`config.mk`:
```
export PLATFORM = asap7
export DESIGN_NAME = dff_rr_arbiter
export DESIGN_NICKNAME = d
export VERILOG_FILES = /design/src/rtl/dff_rr_arbiter.sv
export SDC_FILE = /design/constraint.sdc
export NUM_CORES = 1
export LEC_CHECK = 0
export ABC_CLOCK_PERIOD_IN_PS = 530
export BUFFER_PORTS_ARGS = -buffer_cell BUFx2_ASAP7_75t_R
export CAP_MARGIN = 15
export CORE_MARGIN = 3
export CORE_UTILIZATION = 40
export CORNER = BC
export CTS_CLUSTER_DIAMETER = 25
export DETAILED_ROUTE_END_ITERATION = 10
export GPL_ROUTABILITY_DRIVEN = 0
export PLACE_DENSITY = 0.68
export SLEW_MARGIN = 20
export SYNTH_ARGS = -nofsm -noshare
export SYNTH_HDL_FRONTEND = slang
export SYNTH_SLANG_ARGS = --single-unit
```
`constraint.sdc`:
```
# times in ps, capacitances in fF
create_clock -name CLK -period 530 [get_ports CLK]
set_input_delay 0 -clock CLK [delete_from_list [all_inputs] [get_ports CLK]]
set_output_delay 0 -clock CLK [all_outputs]
set_load 1 [all_outputs]
```
`src/rtl/dff_rr_arbiter.sv`:
```
// Round-robin arbiter and write sequencer for one shared W-bit register; optional grant watchdog via DFF_ARB_TIMEOUT_EN.
// Grant 1 cycle after REQ in IDLE, write 1 cycle after WE; one IDLE bubble follows every grant; all outputs registered.
module dff_rr_arbiter #(
  parameter int N        = 4,
  parameter int W        = 8,
  parameter int MAX_HOLD = 16
) (
  input  logic                 CLK,
  input  logic                 RST,
  input  logic [N-1:0]         REQ,
  input  logic [N-1:0]         WE,
  input  logic [N*W-1:0]       D,
  output logic [N-1:0]         GNT,
  output logic [$clog2(N)-1:0] OWNER,
  output logic [W-1:0]         Q,
  output logic [W-1:0]         Qn,
  output logic                 TIMEOUT
);

  localparam int OW = $clog2(N);

  typedef enum logic {
    S_IDLE  = 1'b0,
    S_GRANT = 1'b1
  } state_t;

  state_t         r_state;
  logic [N-1:0]   r_gnt;
  logic [OW-1:0]  r_owner;
  logic [OW-1:0]  r_ptr;
  logic [W-1:0]   r_q;
  logic [W-1:0]   r_qn;

  logic [N-1:0]   w_elig;
  logic           w_found;
  logic [OW-1:0]  w_pick;
  logic [OW:0]    w_sum;
  logic           w_req_own;
  logic           w_we_own;
  logic [W-1:0]   w_d_own;
  logic           w_revoke;
  logic           w_enter;

  // Owner-side views of REQ/WE/D, muxed with constant indices so any N is legal.
  always_comb begin
    w_req_own = 1'b0;
    w_we_own  = 1'b0;
    w_d_own   = '0;
    for (int i = 0; i < N; i++) begin
      if (r_owner == OW'(i)) begin
        w_req_own = REQ[i];
        w_we_own  = WE[i];
        w_d_own   = D[i*W +: W];
      end
    end
  end

  // Search PTR+1, PTR+2, ... wrapping; the last candidate is PTR itself.
  always_comb begin
    w_found = 1'b0;
    w_pick  = '0;
    w_sum   = '0;
    for (int off = 1; off <= N; off++) begin
      w_sum = {1'b0, r_ptr} + (OW+1)'(off);
      if (w_sum >= (OW+1)'(N)) begin
        w_sum = w_sum - (OW+1)'(N);
      end
      if (!w_found && w_elig[w_sum[OW-1:0]]) begin
        w_found = 1'b1;
        w_pick  = w_sum[OW-1:0];
      end
    end
  end

  assign w_enter = (r_state == S_IDLE) && w_found;

`ifdef DFF_ARB_TIMEOUT_EN
  localparam int HW = $clog2(MAX_HOLD + 1);

  logic [HW-1:0] r_hold;
  logic [HW-1:0] w_hold_nxt;
  logic [N-1:0]  r_mask;
  logic          r_timeout;

  assign w_hold_nxt = r_hold + HW'(1);
  // Revoke on the edge that would complete the MAX_HOLD-th granted cycle.
  assign w_revoke   = (r_state == S_GRANT) && w_req_own && (w_hold_nxt == HW'(MAX_HOLD));
  assign w_elig     = REQ & ~r_mask;

  always_ff @(posedge CLK) begin
    if (RST) begin
      r_hold    <= '0;
      r_mask    <= '0;
      r_timeout <= 1'b0;
    end else begin
      r_timeout <= w_revoke;
      r_mask    <= (r_mask & REQ) | (w_revoke ? r_gnt : '0);
      if (w_enter) begin
        r_hold <= '0;
      end else if (r_state == S_GRANT) begin
        r_hold <= w_hold_nxt;
      end
    end
  end

  assign TIMEOUT = r_timeout;
`else
  assign w_revoke = 1'b0;
  assign w_elig   = REQ;
  assign TIMEOUT  = 1'b0;
`endif

  always_ff @(posedge CLK) begin
    if (RST) begin
      r_state <= S_IDLE;
      r_gnt   <= '0;
      r_owner <= '0;
      r_ptr   <= OW'(N - 1);
      r_q     <= '0;
      r_qn    <= '1;
    end else begin
      case (r_state)
        S_IDLE: begin
          if (w_found) begin
            r_state <= S_GRANT;
            r_gnt   <= {{(N-1){1'b0}}, 1'b1} << w_pick;
            r_owner <= w_pick;
            r_ptr   <= w_pick;
          end
        end
        S_GRANT: begin
          if (!w_req_own || w_revoke) begin
            r_state <= S_IDLE;
            r_gnt   <= '0;
            r_owner <= '0;
          end else if (w_we_own) begin
            r_q  <= w_d_own;
            r_qn <= ~w_d_own;
          end
        end
        default: begin
          r_state <= S_IDLE;
          r_gnt   <= '0;
          r_owner <= '0;
        end
      endcase
    end
  end

  assign GNT   = r_gnt;
  assign OWNER = r_owner;
  assign Q     = r_q;
  assign Qn    = r_qn;

endmodule

```
==> tab_implementation.tex, run 1 <==
\begin{tabular}{lr}
\hline
Metric & Value \\
\hline
\multicolumn{2}{l}{\textbf{Logic synthesis}} \\
\quad Post-Synthesis Cells & 177 \\
\quad Post-synthesis cell type count & 29 \\
\quad Adder and majority gate portion of the synthesized area & 0\% \\
\quad Area fraction in and, or, nand and nor cells after synthesis & 17.2\% \\
\quad Share of the synthesized area in the top cell type & 34.0\% \\
\quad Ys flop type & DFFHQNx1 \\
\quad Async set-or-reset flop fraction in the synthesized netlist & 0\% \\
\quad Sequential fraction of the synthesis area & 34.0\% \\
\quad Number of flip-flops and latches in the synthesized netlist & 25 \\
\quad Cell types with the largest area share after synthesis & DFFHQNx1, INVx1, NAND2x1 \\
\quad Dominant combinational cell family by area after synthesis & compound AO/OA/AOI/OAI gates \\
\quad Post-synthesis net count & 219 \\
\quad Library cell occupying the most area in the post-synthesis netlist & DFFHQNx1 \\
\quad Synthesized area per cell & 0.121 um\^{}2 \\
\quad Xor and xnor fraction of the mapped netlist area & 0\% \\
\quad Post-synthesis instance area & 21.4 um\^{}2 \\
\quad Number of warnings printed during yosys synthesis & 1 \\
\quad Complex-gate fraction of the synthesized area & 35.0\% \\
\multicolumn{2}{l}{\textbf{Timing}} \\
\quad Worst hold slack after final layout & 1.63 ps \\
\quad Total negative slack & 0 ps \\
\quad Worst slew margin & 42.2\% \\
\quad Unrepaired setup endpoints after global routing & false \\
\quad Worst-margin pin slew & 185 ps \\
\quad Final number of setup-violating endpoints & 0 \\
\quad Final worst-path setup slack & 228 ps \\
\quad Post-Route Skew & 2.86 ps \\
\quad Number of hold violations in the final report & 0 \\
\quad Highest Clock Rate & 3310 MHz \\
\quad Pins over their slew limit & 0 \\
\quad Share of the clock period used by the worst path after layout & 57.1\% \\
\quad Minimum period implied by the final worst setup slack & 302 ps \\
\multicolumn{2}{l}{\textbf{Power and ir drop}} \\
\quad Leakage & 16.3 nW \\
\quad Max VDD drop & 1.27 mV \\
\quad Areal power density over the cells & 6550 mW/mm\^{}2 \\
\multicolumn{2}{l}{\textbf{Setup path}} \\
\quad Category of the worst setup path capture point & flop \\
\quad Max Fanout on Critical Path & 34 \\
\quad Data required, critical path & 558 ps \\
\quad Startpoint of the worst-slack reg-to-reg timing path & OWNER[0] \\
\quad Worst reg-to-reg path cell count & 5 \\
\quad Worst R2R Setup Slack & 228 ps \\
\quad Worst flop-to-flop path endpoint & Qn[7] \\
\quad Worst EP arrival & 331 ps \\
\quad Launching element type of the critical path & flop \\
\quad Worst setup path class & flop to flop \\
\multicolumn{2}{l}{\textbf{Layout}} \\
\quad Count of non-filler cells in the finished layout & 297 \\
\quad Commonest non-fill, non-tap cell in the layout & BUFx2 \\
\quad Diodes inserted & 0 \\
\quad Proportion of layout cells with a drive suffix above 1 & 49.8\% \\
\quad Synth-to-Final Area Change & 28.2\% \\
\quad Highest-count cells in the layout ignoring fill and taps & BUFx2, INVx1, DFFHQNx1 \\
\quad Post-layout net count & 288 \\
\quad Summed area of non-filler cells in the final layout & 27.5 um\^{}2 \\
\multicolumn{2}{l}{\textbf{Clock tree}} \\
\quad CTS root buffer & BUFx2 \\
\quad CTS clock-pin slew for the worst setup and hold paths & 30 ps \\
\quad Number of buffers created by CTS & 3 \\
\quad Count of clock tree sinks & 25 \\
\quad Depth of the CTS H-tree & 1 \\
\quad Clock latency on the worst-skew pair & 36 ps \\
\quad CTS tree & built \\
\quad Buffer count from post-CTS setup fixing & 0 \\
\quad Number of buffers between clock root and the deepest sink & 2 \\
\quad Post\_cts resized & 0 \\
\multicolumn{2}{l}{\textbf{Global routing}} \\
\quad Largest net degree at the start of global routing & 35 \\
\quad Global-route wire length before repair & 837 um \\
\quad Total global routing track utilization & 3.70\% \\
\quad Total congestion overflow after global routing & 0 \\
\quad Vias in the first global route & 1632 \\
\multicolumn{2}{l}{\textbf{Detailed routing}} \\
\quad Average routed wire per standard cell & 1.84 um \\
\quad Wire length on M3 & 201 um \\
\quad Via count of the routed design & 1670 \\
\quad Residual antenna-violating net count after detailed routing & 0 \\
\quad DR WL M4 & 83 um \\
\quad Total detailed-routing wirelength & 546 um \\
\quad Number of DRC violations after detailed routing & 0 \\
\quad Number of optimization iterations in the first detailed-route pass & 2 \\
\quad Via density per instance & 5.62 \\
\quad Wl on M2 & 188 um \\
\quad Number of DRC violations after detailed-routing iteration 0 & 50 \\
\multicolumn{2}{l}{\textbf{Die}} \\
\quad Die footprint & 177 um\^{}2 \\
\quad Die height & 13.3 um \\
\quad Number of placed I/O pins & 65 \\
\quad Effective utilization at floorplan & 41.9\% \\
\quad Number of placement rows & 26 \\
\quad Overall die width & 13.3 um \\
\quad Core ar. & 51.2 um\^{}2 \\
\multicolumn{2}{l}{\textbf{Outcome}} \\
\quad Result of the run & complete, no violations \\
\multicolumn{2}{l}{\textbf{Placement}} \\
\quad Worst slack at placement & 231 ps \\
\quad Total cell area at the placement stage & 26.4 um\^{}2 \\
\quad Number of I/O port buffers & 63 \\
\quad Placed instance count & 282 \\
\quad Placed wire-length estimate after detailed placement & 472 um \\
\multicolumn{2}{l}{\textbf{Run}} \\
\quad Max-capacitance violation count & 0 \\
\multicolumn{2}{l}{\textbf{Hold path}} \\
\quad Hold-critical path depth & 5 \\
\quad Min-delay src & D[1] \\
\quad WHS Endpoint & Q[1] \\
\quad Worst min-delay path category & input port to flop \\
\hline
\end{tabular}
cell usage after synthesis (2+ instances only):
master    number
AOI21x1        8
AND2x2        11
AO21x1        11
BUFx6f         3
OA21x2         6
OA22x2         8
NAND2x1       18
OAI22x1        8
DFFHQNx1      25
NOR2x1         2
BUFx2          5
OR2x2          2
OA211x2       13
INVx1         39
AO32x1         4
cell type report:
type / count / area (um^2)
Clock buffer: 4 / 0.292
Multi-Input combinational cell: 101 / 11.2
Tie cell: 1 / 0.0437
Tap cell: 52 / 1.52
Inverter: 40 / 1.76
Timing Repair Buffer: 74 / 5.39
Sequential cell: 25 / 7.29
Fill cell: 313 / 23.7
stage by stage:
stage               util (%)  total power (W)
floorplan                  -         0.000137
global placement        51.6         0.000150
detailed placement      51.6         0.000151
CTS                     53.7         0.000181
global route            53.7         0.000186
finish                  53.7         0.000180
layer usage:
layer	GRT usage, %	share of wire, %	vias to the layer above
M2	6.62	34	818
M3	5.85	37	80
M7	0	0	-
M1	-	-	728
M6	0	0	0
M5	3.13	13	0
M4	2.97	15	44
report_power, final:
group	switching (W)	leakage (nW)	internal, W
Combinational	0.0000280	12.3	0.0000330
Sequential	0.00000788	3.74	0.0000801
Clock	0.0000208	0.174	0.0000102
Total	0.0000567	16.3	0.000123
how the worst max path moves through the flow:
stage,startpoint,to,slack [ps],cells after the start
final,OWNER[0],Qn[7],228,5
after global routing,OWNER[0],Qn[1],215,5
after CTS,OWNER[0],Qn[4],231,5
after detailed placement,OWNER[0],Qn[4],231,5
after global placement,OWNER[0],Qn[4],232,5
after floorplan,OWNER[0],Qn[7],325,7
flip-flops by register name, summed over array words and instances, names as in the netlist:
name     count
GNT          4
Q            8
r_state      1
OWNER        2
Qn           8
r_ptr        2
worst max-delay path: stages (launching register included):
cell and delay, ps:
DFFHQNx1 115, NAND2x1 12, OA211x2 34, OR5x1 36, NAND2x1 55, OA22x2 31
repair_timing:
item	CTS	global route
hold buffers	11	0
setup endpoints to repair	0	0
hold endpoints to repair	17	0
cell families (layout without fill, tap and decap cells):
| kind of cell | count (synthesis) | after routing |
|---|---|---|
| buffers and inverters | 50 | 118 |
| other | 1 | 1 |
| and+or+nand+nor | 39 | 39 |
| DFF | 25 | 25 |
| AOI/OAI and AO/OA | 62 | 62 |
No activity file was read; power rests on OpenSTA's default activity.
==> run 2, diff against run 1 <==
Settings changed: ABC_CLOCK_PERIOD_IN_PS 530 to 240, PLACE_DENSITY 0.68 to 0.7.
Clock period 530 ps to 240 ps, I/O delays scaled along.
==> tab_implementation.tex, run 2 (same netlist as run 1, synthesis figures left out) <==
\begin{tabular}{lr}
\hline
Metric & Value \\
\hline
\multicolumn{2}{l}{\textbf{Layout}} \\
\quad Total of fill cells in the finished design & 298 \\
\quad Area of the multi-input gates & 11.2 um\^{}2 \\
\quad Diodes inserted & 0 \\
\quad Synth-to-Final Area Change & 30.5\% \\
\quad Register cell area after layout & 7.29 um\^{}2 \\
\quad Post-layout net count & 293 \\
\quad Proportion of layout cells with a drive suffix above 1 & 50.8\% \\
\quad Summed area of non-filler cells in the final layout & 28.0 um\^{}2 \\
\quad Commonest non-fill, non-tap cell in the layout & BUFx2 \\
\quad Highest-count cells in the layout ignoring fill and taps & BUFx2, INVx1, DFFHQNx1 \\
\multicolumn{2}{l}{\textbf{Timing}} \\
\quad Highest Clock Rate & 4440 MHz \\
\quad Share of the clock period used by the worst path after layout & 93.8\% \\
\quad Pins over their slew limit & 0 \\
\quad Worst-margin pin slew & 48.5 ps \\
\quad Total negative slack & 0 ps \\
\quad Minimum period implied by the final worst setup slack & 225 ps \\
\quad Final worst-path setup slack & 14.8 ps \\
\quad Post-Route Skew & 2.92 ps \\
\quad Worst slew margin & 84.8\% \\
\quad Unrepaired setup endpoints after global routing & false \\
\quad Final number of setup-violating endpoints & 0 \\
\quad Number of hold violations in the final report & 0 \\
\quad Worst hold slack after final layout & 0.156 ps \\
\multicolumn{2}{l}{\textbf{Detailed routing}} \\
\quad Via density per instance & 5.75 \\
\quad Average routed wire per standard cell & 1.92 um \\
\quad Number of DRC violations after detailed routing & 0 \\
\quad Via count of the routed design & 1736 \\
\quad Number of optimization iterations in the first detailed-route pass & 4 \\
\quad Number of DRC violations after detailed-routing iteration 0 & 23 \\
\quad Residual antenna-violating net count after detailed routing & 0 \\
\quad Total detailed-routing wirelength & 579 um \\
\multicolumn{2}{l}{\textbf{Global routing}} \\
\quad Global-route wire length before repair & 885 um \\
\quad Largest net degree at the start of global routing & 35 \\
\quad Vias in the first global route & 1754 \\
\quad Total global routing track utilization & 3.94\% \\
\quad Total congestion overflow after global routing & 0 \\
\multicolumn{2}{l}{\textbf{Clock tree}} \\
\quad Buffer count from post-CTS setup fixing & 0 \\
\quad Clock latency on the worst-skew pair & 37 ps \\
\quad Depth of the CTS H-tree & 1 \\
\quad Number of buffers between clock root and the deepest sink & 2 \\
\quad Number of buffers created by CTS & 3 \\
\quad Post\_cts resized & 0 \\
\quad CTS tree & built \\
\quad Count of clock tree sinks & 25 \\
\quad CTS clock-pin slew for the worst setup and hold paths & 31 ps \\
\quad CTS root buffer & BUFx2 \\
\quad Hold buffer count at CTS & 12 \\
\multicolumn{2}{l}{\textbf{Setup path}} \\
\quad Startpoint of the worst-slack reg-to-reg timing path & OWNER[0] \\
\quad Launching element type of the critical path & flop \\
\quad Worst EP arrival & 255 ps \\
\quad Category of the worst setup path capture point & flop \\
\quad Critical path's slowest cell & DFFHQNx1 \\
\quad Data required, critical path & 270 ps \\
\quad Worst flop-to-flop path endpoint & Qn[7] \\
\quad Kind of cell adding the most delay to the critical path & simple AND/OR/NAND/NOR gates \\
\quad Longest individual stage delay on the worst path & 43 ps \\
\quad Worst R2R Setup Slack & 15 ps \\
\quad Worst reg-to-reg path cell count & 7 \\
\quad Worst setup path class & flop to flop \\
\quad Max Fanout on Critical Path & 34 \\
\quad Combined buffer and inverter count along the critical path & 2 \\
\quad Cell-by-cell trace of the critical path & BUFx6f, NAND2x1, OA211x2, OR5x1, NAND2x1, BUFx3, OA22x2 \\
\quad Cell repeated most along the worst path & NAND2x1 \\
\multicolumn{2}{l}{\textbf{Die}} \\
\quad Overall die width & 13.3 um \\
\quad Number of placement rows & 26 \\
\quad Number of placed I/O pins & 65 \\
\quad Effective utilization at floorplan & 41.9\% \\
\quad Die height & 13.3 um \\
\quad Core ar. & 51.2 um\^{}2 \\
\quad Die footprint & 177 um\^{}2 \\
\multicolumn{2}{l}{\textbf{Hold path}} \\
\quad Worst min-delay path category & input port to flop \\
\quad WHS Endpoint & Q[3] \\
\quad Min-delay src & D[3] \\
\quad Hold-critical path depth & 5 \\
\multicolumn{2}{l}{\textbf{Placement}} \\
\quad Placed wire-length estimate after detailed placement & 493 um \\
\quad Number of I/O port buffers & 63 \\
\quad Total cell area at the placement stage & 26.8 um\^{}2 \\
\quad Worst slack at placement & 23.3 ps \\
\multicolumn{2}{l}{\textbf{Power and ir drop}} \\
\quad Areal power density over the cells & 14400 mW/mm\^{}2 \\
\quad Leakage & 16.8 nW \\
\quad Max VDD drop & 2.67 mV \\
\multicolumn{2}{l}{\textbf{Run}} \\
\quad Max-capacitance violation count & 0 \\
\multicolumn{2}{l}{\textbf{Outcome}} \\
\quad Result of the run & complete, no violations \\
\hline
\end{tabular}
run 2: cell count changes in the layout (fill, tap and decap cells not counted), sizes merged:
cell and change:
BUF +5
run 2: area by class of cell:
| type | instances | share of cell area, % |
|---|---|---|
| inverter | 40 | 6.31 |
| clock buffer | 4 | 1.04 |
| sequential | 25 | 26.1 |
| tie | 1 | 0.156 |
| multi-input combinational | 101 | 40.0 |
| tap | 52 | 5.42 |
| timing repair buffer | 79 | 21.0 |
run 2: per-stage QoR:
step	std cells	utilization (%)	power [W]
after floorplan	177	-	0.000303
after global placement	286	52.4	0.000335
after detailed placement	286	52.4	0.000336
after CTS	302	54.6	0.000406
after global routing	302	54.6	0.000418
final	302	54.6	0.000404
run 2: routing by layer:
layer,global-route usage [%],wire length (um),up-vias
M2,6.28,180,871
M3,6.56,225,78
M7,0,0,-
M5,4.03,99,0
M6,0,0,0
M1,-,-,738
M4,2.95,74,49
run 2: worst max path at each step:
| stage | startpoint | endpoint | slack, ps | cells past startpoint |
|---|---|---|---|---|
| detailed placement | OWNER[0] | Qn[7] | 23 | 7 |
| CTS | OWNER[0] | Qn[3] | 22 | 7 |
| finish | OWNER[0] | Qn[7] | 15 | 7 |
| global placement | OWNER[0] | Qn[7] | 24 | 7 |
| global route | OWNER[0] | Qn[3] | 11 | 7 |
| floorplan | OWNER[0] | Qn[7] | 35 | 7 |
run 2: tightest hold or removal path, delay by kind of cell:
family | cells | cell delay (ps)
compound gates | 3 | 28
simple gates | 1 | 13
buf+inv | 1 | 10
run 2: where the power goes:
group | total (W) | switching [W] | internal, W
clock | 0.0000705 | 0.0000481 | 0.0000224
sequential | 0.000185 | 0.00000848 | 0.000177
combinational | 0.000148 | 0.0000721 | 0.0000755
total | 0.000404 | 0.000129 | 0.000275
==> run 3, diff against run 2 <==
Settings changed: GPL_TIMING_DRIVEN set to 0.
==> tab_implementation.tex, run 3 (same netlist as run 1, synthesis figures left out) <==
\begin{tabular}{lr}
\hline
Metric & Value \\
\hline
\multicolumn{2}{l}{\textbf{Outcome}} \\
\quad Result of the run & complete, no violations \\
\multicolumn{2}{l}{\textbf{Setup path}} \\
\quad Critical path's slowest cell & DFFHQNx1 \\
\quad Cell repeated most along the worst path & BUFx6f \\
\quad Cell-by-cell trace of the critical path & BUFx6f, BUFx12f, OA211x2, OR5x1, NAND2x1, BUFx6f, OA22x2 \\
\quad Longest individual stage delay on the worst path & 43 ps \\
\quad Worst EP arrival & 247 ps \\
\quad Data required, critical path & 269 ps \\
\quad Combined buffer and inverter count along the critical path & 3 \\
\quad Launching element type of the critical path & flop \\
\quad Max Fanout on Critical Path & 10 \\
\quad Category of the worst setup path capture point & flop \\
\quad Worst setup path class & flop to flop \\
\quad Kind of cell adding the most delay to the critical path & simple AND/OR/NAND/NOR gates \\
\multicolumn{2}{l}{\textbf{Clock tree}} \\
\quad Clock latency on the worst-skew pair & 36 ps \\
\quad Buffer count from post-CTS setup fixing & 0 \\
\quad CTS root buffer & BUFx2 \\
\quad Depth of the CTS H-tree & 1 \\
\quad Number of buffers created by CTS & 3 \\
\quad Count of clock tree sinks & 25 \\
\quad CTS tree & built \\
\quad CTS clock-pin slew for the worst setup and hold paths & 30 ps \\
\quad Number of buffers between clock root and the deepest sink & 2 \\
\multicolumn{2}{l}{\textbf{Global routing}} \\
\quad Global-route wire length before repair & 898 um \\
\quad Largest net degree at the start of global routing & 14 \\
\quad Total congestion overflow after global routing & 0 \\
\quad Vias in the first global route & 1674 \\
\quad Total global routing track utilization & 4.06\% \\
\multicolumn{2}{l}{\textbf{Detailed routing}} \\
\quad Number of DRC violations after detailed-routing iteration 0 & 40 \\
\quad DR WL M4 & 78 um \\
\quad Residual antenna-violating net count after detailed routing & 0 \\
\quad Number of DRC violations after detailed routing & 0 \\
\quad Wire length on M3 & 249 um \\
\quad Average routed wire per standard cell & 1.93 um \\
\quad Via count of the routed design & 1764 \\
\quad Via density per instance & 5.69 \\
\quad Wl on M2 & 183 um \\
\quad Total detailed-routing wirelength & 598 um \\
\quad Number of optimization iterations in the first detailed-route pass & 4 \\
\multicolumn{2}{l}{\textbf{Timing}} \\
\quad Highest Clock Rate & 4590 MHz \\
\quad Final worst-path setup slack & 21.9 ps \\
\quad Unrepaired setup endpoints after global routing & false \\
\quad Total negative slack & 0 ps \\
\quad Worst slew margin & 85.6\% \\
\quad Post-Route Skew & 2.70 ps \\
\quad Minimum period implied by the final worst setup slack & 218 ps \\
\quad Final number of setup-violating endpoints & 0 \\
\quad Share of the clock period used by the worst path after layout & 90.9\% \\
\quad Pins over their slew limit & 0 \\
\quad Number of hold violations in the final report & 0 \\
\quad Worst hold slack after final layout & 1.18 ps \\
\quad Worst-margin pin slew & 46.1 ps \\
\multicolumn{2}{l}{\textbf{Die}} \\
\quad Number of placement rows & 26 \\
\quad Number of placed I/O pins & 65 \\
\quad Effective utilization at floorplan & 41.9\% \\
\quad Core ar. & 51.2 um\^{}2 \\
\quad Die footprint & 177 um\^{}2 \\
\quad Die height & 13.3 um \\
\quad Overall die width & 13.3 um \\
\multicolumn{2}{l}{\textbf{Layout}} \\
\quad Count of non-filler cells in the finished layout & 310 \\
\quad Proportion of layout cells with a drive suffix above 1 & 52.3\% \\
\quad Highest-count cells in the layout ignoring fill and taps & BUFx2, INVx1, DFFHQNx1 \\
\quad Post-layout net count & 301 \\
\quad Diodes inserted & 0 \\
\quad Commonest non-fill, non-tap cell in the layout & BUFx2 \\
\quad Synth-to-Final Area Change & 34.6\% \\
\multicolumn{2}{l}{\textbf{Power and ir drop}} \\
\quad Max VDD drop & 2.68 mV \\
\quad Leakage & 18.0 nW \\
\quad Areal power density over the cells & 14300 mW/mm\^{}2 \\
\quad Pwr Total & 0.000412 W \\
\multicolumn{2}{l}{\textbf{Hold path}} \\
\quad Worst min-delay path category & input port to flop \\
\multicolumn{2}{l}{\textbf{Placement}} \\
\quad Worst slack at placement & 23.4 ps \\
\quad Number of I/O port buffers & 63 \\
\quad Placed instance count & 292 \\
\quad Placed wire-length estimate after detailed placement & 511 um \\
\multicolumn{2}{l}{\textbf{Run}} \\
\quad Max-capacitance violation count & 0 \\
\hline
\end{tabular}
## run 3: final timing paths
path	startpoint	endpoint	slack, ps	cells past startpoint
setup / recovery	OWNER[0]	Qn[7]	22	7
hold / removal	D[7]	Q[7]	1	5
hold reg to reg	Q[7]	Q[7]	36	1
setup reg to reg	OWNER[0]	Qn[7]	22	7
## run 3: power breakdown
part | internal [W] | total (W) | switching [W]
Sequential | 0.000177 | 0.000184 | 0.00000698
Clock | 0.0000224 | 0.0000686 | 0.0000461
Combinational | 0.0000831 | 0.000160 | 0.0000764
## run 3: routing by layer
| layer | global-route usage (%) | up-vias | part of all wire, % |
|---|---|---|---|
| M1 | - | 754 | - |
| M7 | 0 | - | 0 |
| M6 | 0 | 0 | 0 |
| M2 | 6.73 | 873 | 31 |
| M3 | 7.08 | 89 | 42 |
| M5 | 3.51 | 0 | 14 |
| M4 | 2.93 | 48 | 13 |
## run 3: timing repair
item	CTS	global route
resized for setup	0	0
hold buffers	14	0
endpoints found under the hold margin	20	0
## run 3: stage by stage
| step | util [%] | cell area [um^2] |
|---|---|---|
| 4_1_cts | 56.4 | 28.9 |
| 3_3_place_gp | 53.8 | 27.5 |
| 2_1_floorplan | - | 21.4 |
| 6_report | 56.4 | 28.9 |
| 5_1_grt | 56.4 | 28.9 |
| 3_5_place_dp | 53.8 | 27.5 |
## run 3: cell type report
type                       instances  area [um^2]
inverter                          40         1.76
timing repair buffer              77         5.61
fill                             304         22.3
tie                                1       0.0437
sequential                        25         7.29
tap                               52         1.52
clock buffer                       4        0.292
multi-input combinational        101         11.2
buffer                            10         1.15
## run 3: tightest hold or removal path: cells and delay by family
kind	cells	cell delay, ps
AND/OR/NAND/NOR	1	13
AO/OA/AOI/OAI	3	28
buffers and inverters	1	10
